**config.mk**
```make
export PLATFORM = ihp-sg13g2
export DESIGN_NAME = address_byte_loader
export DESIGN_NICKNAME = d
export VERILOG_FILES = /design/src/rtl/address_byte_loader_pkg.sv /design/src/rtl/address_byte_loader_incrementer_16b.sv /design/src/rtl/address_byte_loader.sv
export SDC_FILE = /design/constraint.sdc
export NUM_CORES = 1
export LEC_CHECK = 0
export BUFFER_PORTS_ARGS = -buffer_cell sg13g2_buf_2
export CAP_MARGIN = 0
export CORE_MARGIN = 25
export CORE_UTILIZATION = 48
export CTS_CLUSTER_DIAMETER = 150
export CTS_CLUSTER_SIZE = 4
export DETAILED_ROUTE_END_ITERATION = 8
export GPL_ROUTABILITY_DRIVEN = 0
export PLACE_DENSITY = 0.79
export SLEW_MARGIN = 20
export SYNTH_ARGS = -nofsm -noshare
export SYNTH_HDL_FRONTEND = slang
export SYNTH_HIERARCHICAL = 1
export SYNTH_SLANG_ARGS = --single-unit
```
**constraint.sdc**
```tcl
create_clock -name clock -period 1.1 [get_ports clock]
set_input_delay 0.11 -clock clock [delete_from_list [all_inputs] [get_ports clock]]
set_output_delay 0.11 -clock clock [all_outputs]
set_load 0.1 [all_outputs]
```
**src/rtl/address_byte_loader_pkg.sv**
```systemverilog
// Shared widths and state encoding for the address byte loader.
// The loader assembles a 16-bit address from two little-endian bytes
// (or increments the last committed address) and strobes it into a
// downstream 16-bit register.
package address_byte_loader_pkg;

    // Width of the incoming byte bus.
    localparam int DATA_W = 8;

    // Width of the assembled address.
    localparam int ADDR_W = 16;

    // FSM encoding. 2'b11 is unused and decodes back to IDLE.
    typedef enum logic [1:0] {
        IDLE    = 2'b00,
        WAIT_HI = 2'b01,
        COMMIT  = 2'b10
    } state_e;

    // True when the state is an encoding the FSM can legally occupy.
    function automatic logic state_is_legal(input logic [1:0] st);
        return (st == IDLE) || (st == WAIT_HI) || (st == COMMIT);
    endfunction

endpackage

```
**src/rtl/address_byte_loader_incrementer_16b.sv**
```systemverilog
// 16-bit +1 unit. The carry out is the wrap indication: it is set only
// when the input is all ones and the sum rolls over to zero.
module incrementer_16b
    import address_byte_loader_pkg::*;
(
    input  logic [ADDR_W-1:0] addr_in,
    output logic [ADDR_W-1:0] sum_out,
    output logic              carry_out
);

    // One extra bit on the left catches the rollover.
    logic [ADDR_W:0] full_sum;

    // Widened add so the carry falls out of the top bit.
    always_comb begin
        full_sum  = {1'b0, addr_in} + {{ADDR_W{1'b0}}, 1'b1};
        sum_out   = full_sum[ADDR_W-1:0];
        carry_out = full_sum[ADDR_W];
    end

endmodule

```
**src/rtl/address_byte_loader.sv**
```systemverilog
// Address byte loader.
// Two bytes on the 8-bit bus (low first, then high) are assembled into a
// 16-bit address; alternatively an inc_req bumps the last committed
// address by one. Either way the FSM passes through COMMIT for exactly one
// cycle, during which addr_out carries the new value and addr_load pulses
// so the downstream register captures it. addr_out is itself registered
// and holds its last committed value at all other times.
module address_byte_loader
    import address_byte_loader_pkg::*;
#(
    parameter logic [ADDR_W-1:0] RESET_ADDR = 16'h0000
) (
    input  logic              clock,
    input  logic              clear,
    input  logic [DATA_W-1:0] byte_in,
    input  logic              byte_valid,
    output logic              byte_ready,
    input  logic              inc_req,
    input  logic              abort,
    output logic [ADDR_W-1:0] addr_out,
    output logic              addr_load,
    output logic              wrap,
    output logic              busy
);

    // ------------------------------------------------------------------
    // State and datapath registers
    // ------------------------------------------------------------------
    state_e            state_q, state_d;
    logic [DATA_W-1:0] lo_q, lo_d;
    logic [DATA_W-1:0] hi_q, hi_d;
    logic [ADDR_W-1:0] addr_q;
    logic              wrap_q;

    // Value and wrap flag to be presented during the coming COMMIT cycle.
    logic [ADDR_W-1:0] pend_addr;
    logic              pend_wrap;
    logic              commit_next;

    // Incrementer results for the current committed address.
    logic [ADDR_W-1:0] inc_sum;
    logic              inc_carry;

    // Handshake qualifier: a byte is actually taken this cycle.
    logic              xfer;

    // ------------------------------------------------------------------
    // +1 / wrap unit
    // ------------------------------------------------------------------
    incrementer_16b u_inc (
        .addr_in   (addr_q),
        .sum_out   (inc_sum),
        .carry_out (inc_carry)
    );

    // ------------------------------------------------------------------
    // Output decode
    // ------------------------------------------------------------------
    // byte_ready is a state decode, except that an abort in WAIT_HI
    // withdraws it so the colliding byte is visibly refused.
    always_comb begin
        byte_ready = 1'b0;
        unique case (state_q)
            IDLE:    byte_ready = 1'b1;
            WAIT_HI: byte_ready = ~abort;
            default: byte_ready = 1'b0;
        endcase
        xfer      = byte_valid & byte_ready;
        addr_out  = addr_q;
        addr_load = (state_q == COMMIT);
        wrap      = wrap_q;
        busy      = (state_q != IDLE);
    end

    // ------------------------------------------------------------------
    // Next-state and pending-value logic
    // ------------------------------------------------------------------
    // Next state, byte latches and the value to commit; defaults hold.
    always_comb begin
        state_d     = state_q;
        lo_d        = lo_q;
        hi_d        = hi_q;
        pend_addr   = addr_q;
        pend_wrap   = 1'b0;
        commit_next = 1'b0;

        case (state_q)
            IDLE: begin
                // A byte beats a simultaneous inc_req; the request is
                // dropped rather than remembered.
                if (xfer) begin
                    lo_d    = byte_in;
                    state_d = WAIT_HI;
                end else if (inc_req) begin
                    pend_addr   = inc_sum;
                    pend_wrap   = inc_carry;
                    commit_next = 1'b1;
                    state_d     = COMMIT;
                end
            end

            WAIT_HI: begin
                // abort wins over a byte; inc_req is not looked at here.
                if (abort) begin
                    lo_d    = '0;
                    state_d = IDLE;
                end else if (xfer) begin
                    hi_d        = byte_in;
                    pend_addr   = {hi_d, lo_q};
                    pend_wrap   = 1'b0;
                    commit_next = 1'b1;
                    state_d     = COMMIT;
                end
            end

            COMMIT: begin
                state_d = IDLE;
            end

            default: begin
                // Unused encoding: fall back to IDLE.
                state_d = IDLE;
            end
        endcase

        if (!state_is_legal(state_q)) begin
            state_d = IDLE;
        end
    end

    // ------------------------------------------------------------------
    // Registers
    // ------------------------------------------------------------------
    // State register with asynchronous clear.
    always_ff @(posedge clock or posedge clear) begin
        if (clear) begin
            state_q <= IDLE;
        end else begin
            state_q <= state_d;
        end
    end

    // Byte latches; cleared so a partial address never survives a clear.
    always_ff @(posedge clock or posedge clear) begin
        if (clear) begin
            lo_q <= '0;
            hi_q <= '0;
        end else begin
            lo_q <= lo_d;
            hi_q <= hi_d;
        end
    end

    // Committed address: updated on the edge entering COMMIT, then held.
    always_ff @(posedge clock or posedge clear) begin
        if (clear) begin
            addr_q <= RESET_ADDR;
        end else if (commit_next) begin
            addr_q <= pend_addr;
        end
    end

    // Wrap flag: only ever set for the single COMMIT cycle it belongs to.
    always_ff @(posedge clock or posedge clear) begin
        if (clear) begin
            wrap_q <= 1'b0;
        end else begin
            wrap_q <= commit_next & pend_wrap;
        end
    end

endmodule

```
==> results of run 1 <==
[cells by family after synthesis]
| group | share of synthesized area (%) |
|---|---|
| AOI/OAI and AO/OA | 9.10 |
| xor gates and xnor gates | 7.60 |
| buffers and inverters | 6.08 |
| DFF | 46.1 |
| muxes | 20.3 |
| and+or+nand+nor | 10.8 |
[how the worst min path moves through the flow]
stage,start,to,cells after the start
after floorplan,byte_valid,wrap,2
after global placement,lo_q[5],lo_q[5],2
after detailed placement,lo_q[6],lo_q[6],2
after CTS,byte_valid,wrap,3
after global routing,byte_valid,wrap,3
final,byte_in[0],lo_q[0],3
[power groups by stage]
stage | Sequential (mW) | Combinational, mW | Clock [mW]
detailed placement | 2.12 | 2.23 | 0
CTS | 2.09 | 2.25 | 0.422
global placement | 2.10 | 2.19 | 0
global route | 2.12 | 2.45 | 0.464
finish | 2.08 | 2.31 | 0.415
floorplan | 3.06 | 0.792 | 0
[worst max-delay path, delay by kind of cell (launching register included)]
family / cells / cell delay, ps
and+or+nand+nor: 2 / 260
buffers and inverters: 2 / 200
muxes: 2 / 200
DFF: 1 / 200
xor gates and xnor gates: 1 / 140
[cell usage in the layout (no fill, tap or decap)]
cell type / synthesis / layout
buf_1: 2 / 40
buf_2: 2 / 32
buf_4: 4 / 10
nor2_1: 3 / 3
nor3_2: 0 / 1
a21oi_1: 2 / 2
nor2b_2: 1 / 2
nand3_1: 4 / 4
dfrbpq_2: 0 / 15
mux2_1: 32 / 32
buf_8: 0 / 2
nand2_2: 0 / 1
nor4_2: 1 / 4
xnor2_1: 8 / 8
nand4_1: 4 / 4
nand2b_1: 1 / 1
nand2_1: 4 / 3
a22oi_1: 9 / 9
nor2b_1: 4 / 3
and3_1: 2 / 2
xor2_1: 7 / 7
o21ai_1: 16 / 16
inv_1: 7 / 8
dfrbpq_1: 27 / 12
and4_1: 1 / 1
nor3_1: 3 / 2
[routing by layer]
layer   vias up  part of all wire, %  GRT usage, %  wire length, um
Metal2      631                   57          13.9             3400
Metal5        -                    0             0                0
Metal4        0                  3.6             0              218
Metal1      704                    -             -                -
Metal3       46                   40          7.28             2360
[sequential cells by signal (all words and copies together) (netlist names)]
| signal | cells |
|---|---|
| addr_out | 16 |
| lo_q | 8 |
| state_q | 2 |
| wrap | 1 |
[metrics by stage]
| step | instance area [um2] | TNS, ps | worst slack (ps) | cells | power [mW] |
|---|---|---|---|---|---|
| 6_report | 3580 | -16.2 | -8.19 | 224 | 4.80 |
| 5_1_grt | 3580 | -509 | -90.8 | 224 | 5.03 |
| 4_1_cts | 3470 | 0 | 0.197 | 212 | 4.77 |
| 3_5_place_dp | 3340 | -45.6 | -24.3 | 200 | 4.34 |
| 3_3_place_gp | 3340 | 0 | 39.3 | 200 | 4.28 |
| 2_1_floorplan | 2930 | -909 | -136 | 148 | 3.85 |
[layout make-up]
class | count | area (um2) | share of cell area (%)
multi-input combinational | 105 | 1420 | 39.5
clock buffer | 7 | 87.1 | 2.43
sequential | 27 | 1350 | 37.7
timing repair buffer | 77 | 686 | 19.1
clock inverter | 1 | 5.44 | 0.152
inverter | 7 | 38.1 | 1.06
[repair_timing]
action / CTS / global route
resized for setup: 1 / 4
pin swaps: 4 / 8
endpoints found under the setup margin: 4 / 15
setup buffers: 4 / 12
==> results by group, run 1 <==
CTS
  • Clock Latency Late Sink: 200 ps
  • CTS tree: built
  • Clock Tree Buf Depth: 2
  • H-tree depth: 2
  • Hold-fix buffers at CTS: 0
  • Root Buffer: buf_4
  • Sink Count: 27
  • Reg clk slew, reported paths: 50 ps
  • Num CTS Buffers: 5

Detailed routing
  • DR vias: 1381
  • Total length of routed wires: 5980 um
  • Drt initial violations: 37
  • Avg WL per Cell: 26.7 um
  • Initial DRT Pass Iterations: 4
  • Remaining antenna violation count after routing: 0
  • # DRC: 0
  • Via density per instance: 6.17

Placed design
  • Port buffer count: 32
  • Dpl hpwl: 4670 um

STA
  • Pins over their fanout limit: 0
  • Max Clk Rate: 902 MHz
  • Setup WS post-layout: -8.19 ps
  • Min Hold Slack: 137 ps
  • Crit path time final: 1110 ps
  • Clk_skew: 6.76 ps
  • RSZ-0062 raised after global routing: true
  • Max-slew violations: 0
  • Post-route clock period utilization: 101%
  • Worst slew margin: 90.8%
  • Worst slew pin tran: 230 ps
  • Setup-failing EPs final: 2
  • Hold Fails Final Rpt: 0

Status
  • Status: finished with violations
  • Failing checks: negative setup slack

Power and ir drop
  • Pwr/cell area: 1340 nW/um2
  • Clock power share: 8.7%
  • Leakage: 163 nW
  • Internal: 2.83 mW
  • Sw Pwr: 1.97 mW
  • Net Sw Frac: 41.1%
  • Logic pwr share: 48.1%
  • Max IR drop VDD: 6.74 mV
  • Sequential group share of total power: 43.3%

Critical path
  • Crit path kind: flip-flop to flip-flop
  • Origin of the worst setup path: addr_out[0]
  • Worst path slowest cell: dfrbpq_2
  • Critical path required time: 1190 ps
  • R2r startpoint: addr_out[0]
  • Reg-to-Reg End: addr_out[10]
  • CP peak stage delay: 200 ps
  • Crit-path most repeated cell: mux2_1
  • CP cell instances: nand4_1 -> buf_4 -> buf_1 -> nor3_1 -> xor2_1 -> mux2_1 -> mux2_1
  • FF-to-FF path depth: 7
  • Critical Path End: addr_out[10]
  • Worst setup EP type: flip-flop
  • Max FO, Critical Path: 7
  • Critical Path Start Type: flip-flop
  • R2R setup slack: -8 ps
  • CP arrival: 1200 ps

Finish
  • Filler Cell Count: 290
  • Diode count: 0
  • Final core occ: 61.7%
  • Area grow syn2layout: 25.0%
  • Share of cells above drive strength 1: 29.9%
  • Nets@finish: 236

Floorplan
  • I/O Pins: 33
  • Die Width: 127 um
  • Initial Utilization: 49.4%
  • Core box area: 5810 um2
  • Site row count: 20
  • Die height: 127 um
  • DIE AREA: 16200 um2
  • Tap cell count: 0

Yosys
  • Synth top area share: 46.1%
  • Area leader, netlist: dfrbpq_1
  • Flops & latches, synth: 27
  • Post-Syn Area: 2870 um2
  • Most frequent cells after synthesis: mux2_1, dfrbpq_1, o21ai_1
  • Cell variety after synth: 24
  • Mapped Cells: 148
  • Most common cell in the netlist: mux2_1
  • Synth top area cells: dfrbpq_1, mux2_1, o21ai_1
  • Synth Warn #: 4
  • Syn_area_per_cell: 19.4 um2
  • Syn_nets: 161
  • Post-synth top flop: dfrbpq_1
  • Sequential-to-total area share from yosys stat: 46.1%

GRT
  • First-pass GRT wire length: 9120 um
  • Number of antenna violations at the first check in global routing: 0
  • Largest net degree at the start of global routing: 9
  • Overflow after GRT: 0
  • Vias in the first global route: 1376
  • Tot GR Track Use: 5.08%

Worst hold path
  • Hold Path Class: primary input to flip-flop

Job
  • Max-cap viol count: 0
(Power assumes the default switching activity.)
==> run 2, diff against run 1 <==
Settings changed: MAX_ROUTING_LAYER from default to Metal4.
==> run 2 against run 1 <==
Compared with the run above:
- the flow still finishes with violations (negative setup slack)
- first-iteration DRC count is 62% higher
- register-to-register slack is essentially flat
- hold slack worse by 0.61 ps
- critical path depth stayed put
- non-clock buffer count unchanged
- sequential share of layout area stayed put
- critical endpoint is now addr_out[15]
- largest power group unchanged
==> results by group, run 2 (same netlist as run 1, synthesis figures left out) <==
Critical path
  • Worst setup EP type: flip-flop
  • Worst path slowest cell: dfrbpq_2
  • Critical path required time: 1190 ps
  • Critical Path Start Type: flip-flop
  • CP peak stage delay: 200 ps
  • Sum of buffers and inverters on the critical path: 2
  • CP cell instances: nand4_1 -> buf_4 -> buf_1 -> nor4_2 -> xor2_1 -> mux2_1 -> mux2_1
  • CP arrival: 1200 ps
  • Crit-path most repeated cell: mux2_1
  • Origin of the worst setup path: addr_out[0]
  • Worst path top cell family by delay: simple AND/OR/NAND/NOR gates
  • Crit path kind: flip-flop to flip-flop
  • Max FO, Critical Path: 7
  • R2r startpoint: addr_out[0]

Finish
  • Filler Cell Count: 290
  • FF/Latch Area: 1350 um2
  • Max reg flops: 16
  • Commonest non-fill, non-tap cells in the layout: buf_1, mux2_1, buf_2
  • Commonest non-fill, non-tap cell in the layout: buf_1
  • Nets@finish: 236
  • Diode count: 0
  • Area of the multi-input gates: 1420 um2
  • Area grow syn2layout: 25.0%
  • Share of cells above drive strength 1: 29.9%
  • Post-Layout Cell Count: 224

Floorplan
  • I/O Pins: 33
  • DIE AREA: 16200 um2
  • Die height: 127 um
  • Core box area: 5810 um2
  • Site row count: 20
  • Die Width: 127 um
  • Initial Utilization: 49.4%
  • Tap cell count: 0

Detailed routing
  • Drt initial violations: 60
  • Avg WL per Cell: 26.7 um
  • Initial DRT Pass Iterations: 4
  • Via density per instance: 6.20
  • # DRC: 0
  • DR vias: 1388
  • Total length of routed wires: 5990 um
  • Remaining antenna violation count after routing: 0

GRT
  • Tot GR Track Use: 7.06%
  • Overflow after GRT: 0
  • First-pass GRT wire length: 9120 um
  • Vias in the first global route: 1388
  • Largest net degree at the start of global routing: 9
  • Number of antenna violations at the first check in global routing: 0

Status
  • Status: finished with violations
  • Failing checks: negative setup slack

Job
  • Max-cap viol count: 0

STA
  • Worst slew margin: 90.9%
  • Clk_skew: 7.58 ps
  • Crit path time final: 1110 ps
  • Setup WS post-layout: -14.8 ps
  • Max Clk Rate: 897 MHz
  • Post-route clock period utilization: 101%
  • Max-slew violations: 0
  • Min Hold Slack: 136 ps
  • Pins over their fanout limit: 0
  • RSZ-0062 raised after global routing: true
  • Hold Fails Final Rpt: 0
  • Worst slew pin tran: 228 ps
  • Setup-failing EPs final: 2

Power and ir drop
  • Pwr/cell area: 1340 nW/um2
  • Leakage: 163 nW
  • Max IR drop VDD: 6.74 mV

Placed design
  • Dpl hpwl: 4670 um
  • Port buffer count: 32
  • Placed cell count: 200

CTS
  • Reg clk slew, reported paths: 50 ps
  • Root Buffer: buf_4
  • H-tree depth: 2
  • Clock Latency Late Sink: 200 ps
  • Clock Tree Buf Depth: 2
  • Sink Count: 27
  • CTS tree: built
  • Num CTS Buffers: 5

Worst hold path
  • Hold Path Class: primary input to flip-flop
  • Hold_sp: byte_in[0]
run 2: cell counts in the layout (fill, tap and decap cells not counted):
Identical to the previous run, type by type.
run 2: path summary, 6_finish.rpt:
kind,slack (ps),cells past startpoint,endpoint
worst min register to register,320,2,lo_q[0]
worst max register to register,-10,7,addr_out[15]
worst max-delay path,-10,7,addr_out[15]
worst min-delay path,140,3,lo_q[0]
max in group asynchronous,530,3,addr_out[6]
min in group asynchronous,260,2,addr_out[9]
run 2: final cells by class:
| type | instances | area share, % |
|---|---|---|
| multi-input combinational | 105 | 39.5 |
| clock buffer | 7 | 2.43 |
| inverter | 7 | 1.06 |
| timing repair buffer | 77 | 19.1 |
| sequential | 27 | 37.7 |
| clock inverter | 1 | 0.152 |
run 2: metrics by stage:
| step | total power [mW] | area [um2] | worst slack (ps) | TNS [ps] | utilization [%] |
|---|---|---|---|---|---|
| after floorplan | 3.85 | 2930 | -136 | -909 | - |
| after global placement | 4.28 | 3340 | 39.3 | 0 | 57.6 |
| after detailed placement | 4.34 | 3340 | -24.3 | -45.6 | 57.6 |
| after CTS | 4.77 | 3470 | 0.197 | 0 | 59.8 |
| after global routing | 5.03 | 3580 | -91.7 | -518 | 61.7 |
| final | 4.80 | 3580 | -14.8 | -18.5 | 61.7 |
run 2: timing repair:
action | 4_1_cts | 5_1_grt
setup buffers | 4 | 12
pin swaps | 4 | 8
endpoints found under the setup margin | 4 | 15
resized for setup | 1 | 4
gates cloned | 0 | 0
hold buffers | 0 | 0
run 2: worst reg2reg max path, stage delays in order, from the launching register on:
cell,delay [ps]
dfrbpq_2,200
nand4_1,120
buf_4,120
buf_1,90
nor4_2,140
xor2_1,140
mux2_1,100
mux2_1,90
run 2: per-layer routing:
layer / wire length (um) / GRT usage, %
Metal2: 3440 / 13.9
Metal3: 2350 / 7.25
Metal4: 195 / 0
Metal5: 0 / -
run 2: where the power goes:
| group | switching [mW] | total, mW | internal (mW) |
|---|---|---|---|
| registers | 0.209 | 2.08 | 1.87 |
| clock network | 0.223 | 0.415 | 0.192 |
| logic | 1.54 | 2.31 | 0.768 |
==> run 3, diff against run 2 <==
Settings changed: CORE_MARGIN 25 to default, CTS_BUF_LIST from default to sg13g2_buf_4.
==> run 3 against run 2 <==
Compared with the run above:
- the flow now finishes without violations
- worst setup slack better by 35 ps
- design area down 3.1%
- sequential share of layout area up 1.2 points
- clock skew about the same
- fmax up 3.2%
- critical endpoint is now addr_out[14]
- largest power group unchanged
- highest routed layer unchanged
- non-clock buffer count down 12
==> results by group, run 3 (same netlist as run 1, synthesis figures left out) <==
Finish
  • Post-route cell area: 3470 um2
  • Post-Layout Cell Count: 212
  • Share of cells above drive strength 1: 31.6%
  • Commonest non-fill, non-tap cell in the layout: buf_2
  • Area grow syn2layout: 21.1%
  • Final core occ: 59.8%
  • Nets@finish: 224
  • Commonest non-fill, non-tap cells in the layout: buf_2, mux2_1, buf_1
  • Max reg flops: 16
  • Diode count: 0
  • Filler Cell Count: 314

CTS
  • Clock Latency Late Sink: 200 ps
  • H-tree depth: 2
  • Clock Tree Buf Depth: 2
  • Num CTS Buffers: 5
  • Sink Count: 27
  • Reg clk slew, reported paths: 50 ps
  • Hold-fix buffers at CTS: 0
  • CTS tree: built
  • Root Buffer: buf_4

STA
  • Hold Fails Final Rpt: 0
  • Max-slew violations: 0
  • Pins over their fanout limit: 0
  • Setup-failing EPs final: 0
  • Fin Setup TNS: 0 ps
  • Max Clk Rate: 926 MHz
  • RSZ-0062 raised after global routing: true
  • Setup WS post-layout: 20.1 ps
  • Worst slew pin tran: 221 ps
  • Clk_skew: 8.04 ps
  • Worst slew margin: 91.2%
  • Post-route clock period utilization: 98.2%
  • Crit path time final: 1080 ps
  • Min Hold Slack: 136 ps

Detailed routing
  • Total length of routed wires: 5350 um
  • Remaining antenna violation count after routing: 0
  • # DRC: 0
  • Drt initial violations: 82
  • Via density per instance: 6.05
  • DR vias: 1282
  • Initial DRT Pass Iterations: 4
  • Avg WL per Cell: 25.2 um

Power and ir drop
  • Design Power: 4.70 mW
  • Leakage: 166 nW
  • Max IR drop VDD: 6.29 mV
  • Pwr/cell area: 1350 nW/um2

GRT
  • First-pass GRT wire length: 8540 um
  • Vias in the first global route: 1328
  • Tot GR Track Use: 8.48%
  • Number of antenna violations at the first check in global routing: 0
  • Largest net degree at the start of global routing: 9
  • Overflow after GRT: 0

Placed design
  • DP Area: 3330 um2
  • Dpl hpwl: 4290 um
  • Placed cell count: 199
  • Port buffer count: 32
  • Dpl ws: -9.19 ps

Floorplan
  • Site row count: 20
  • DIE AREA: 12600 um2
  • Core box area: 5810 um2
  • Initial Utilization: 49.4%
  • Die height: 112 um
  • Die Width: 112 um
  • Tap cell count: 0
  • I/O Pins: 33

Worst hold path
  • Hold Crit Depth: 3
  • Hold Path Class: primary input to flip-flop

Critical path
  • CP arrival: 1160 ps
  • Max FO, Critical Path: 8
  • FF-to-FF path depth: 6
  • Crit path kind: flip-flop to flip-flop
  • Critical path required time: 1180 ps
  • Worst setup EP type: flip-flop
  • Critical Path Start Type: flip-flop

Job
  • Max-cap viol count: 0

Status
  • Status: completed
-- run 3: worst paths after layout --
path / from / to / slack (ps)
max: addr_out[0] / addr_out[14] / 20
min: byte_valid / wrap / 140
max reg2reg: addr_out[0] / addr_out[14] / 20
min reg2reg: lo_q[1] / lo_q[1] / 320
max in group asynchronous: clear / addr_out[4] / 560
min in group asynchronous: clear / addr_out[10] / 240
-- run 3: timing repair --
item,CTS,global route
cloned,0,0
pin swaps,2,11
resized for setup,1,3
setup buffers,0,5
endpoints found under the setup margin,2,15
-- run 3: report_power, final --
| group | switching, mW | total [mW] | internal [mW] |
|---|---|---|---|
| Sequential | 0.209 | 2.08 | 1.87 |
| Clock | 0.211 | 0.387 | 0.177 |
| Combinational | 1.50 | 2.23 | 0.732 |
| Total | 1.92 | 4.70 | 2.78 |
-- run 3: critical path: stages (launching register included) --
cell	delay (ps)
dfrbpq_2	190
nand4_1	130
buf_4	140
nor4_2	180
xor2_1	140
mux2_1	100
mux2_1	90
-- run 3: routing by layer --
metal / vias to the layer above / track usage, % / part of all wire, % / wire length, um
Metal1: 681 / - / - / -
Metal5: - / - / 0 / 0
Metal3: 22 / 8.78 / 41 / 2170
Metal4: 0 / 0.0771 / 1.8 / 94
Metal2: 579 / 16.5 / 58 / 3080
-- run 3: layout make-up --
cell class                      count  area [um2]  share of cell area [%]
Clock buffer                        5        72.6                    2.09
Clock inverter                      3        16.3                   0.470
Inverter                            7        38.1                    1.10
Multi-Input combinational cell    105        1420                    40.8
Sequential cell                    27        1350                    38.9
Timing Repair Buffer               65         579                    16.7
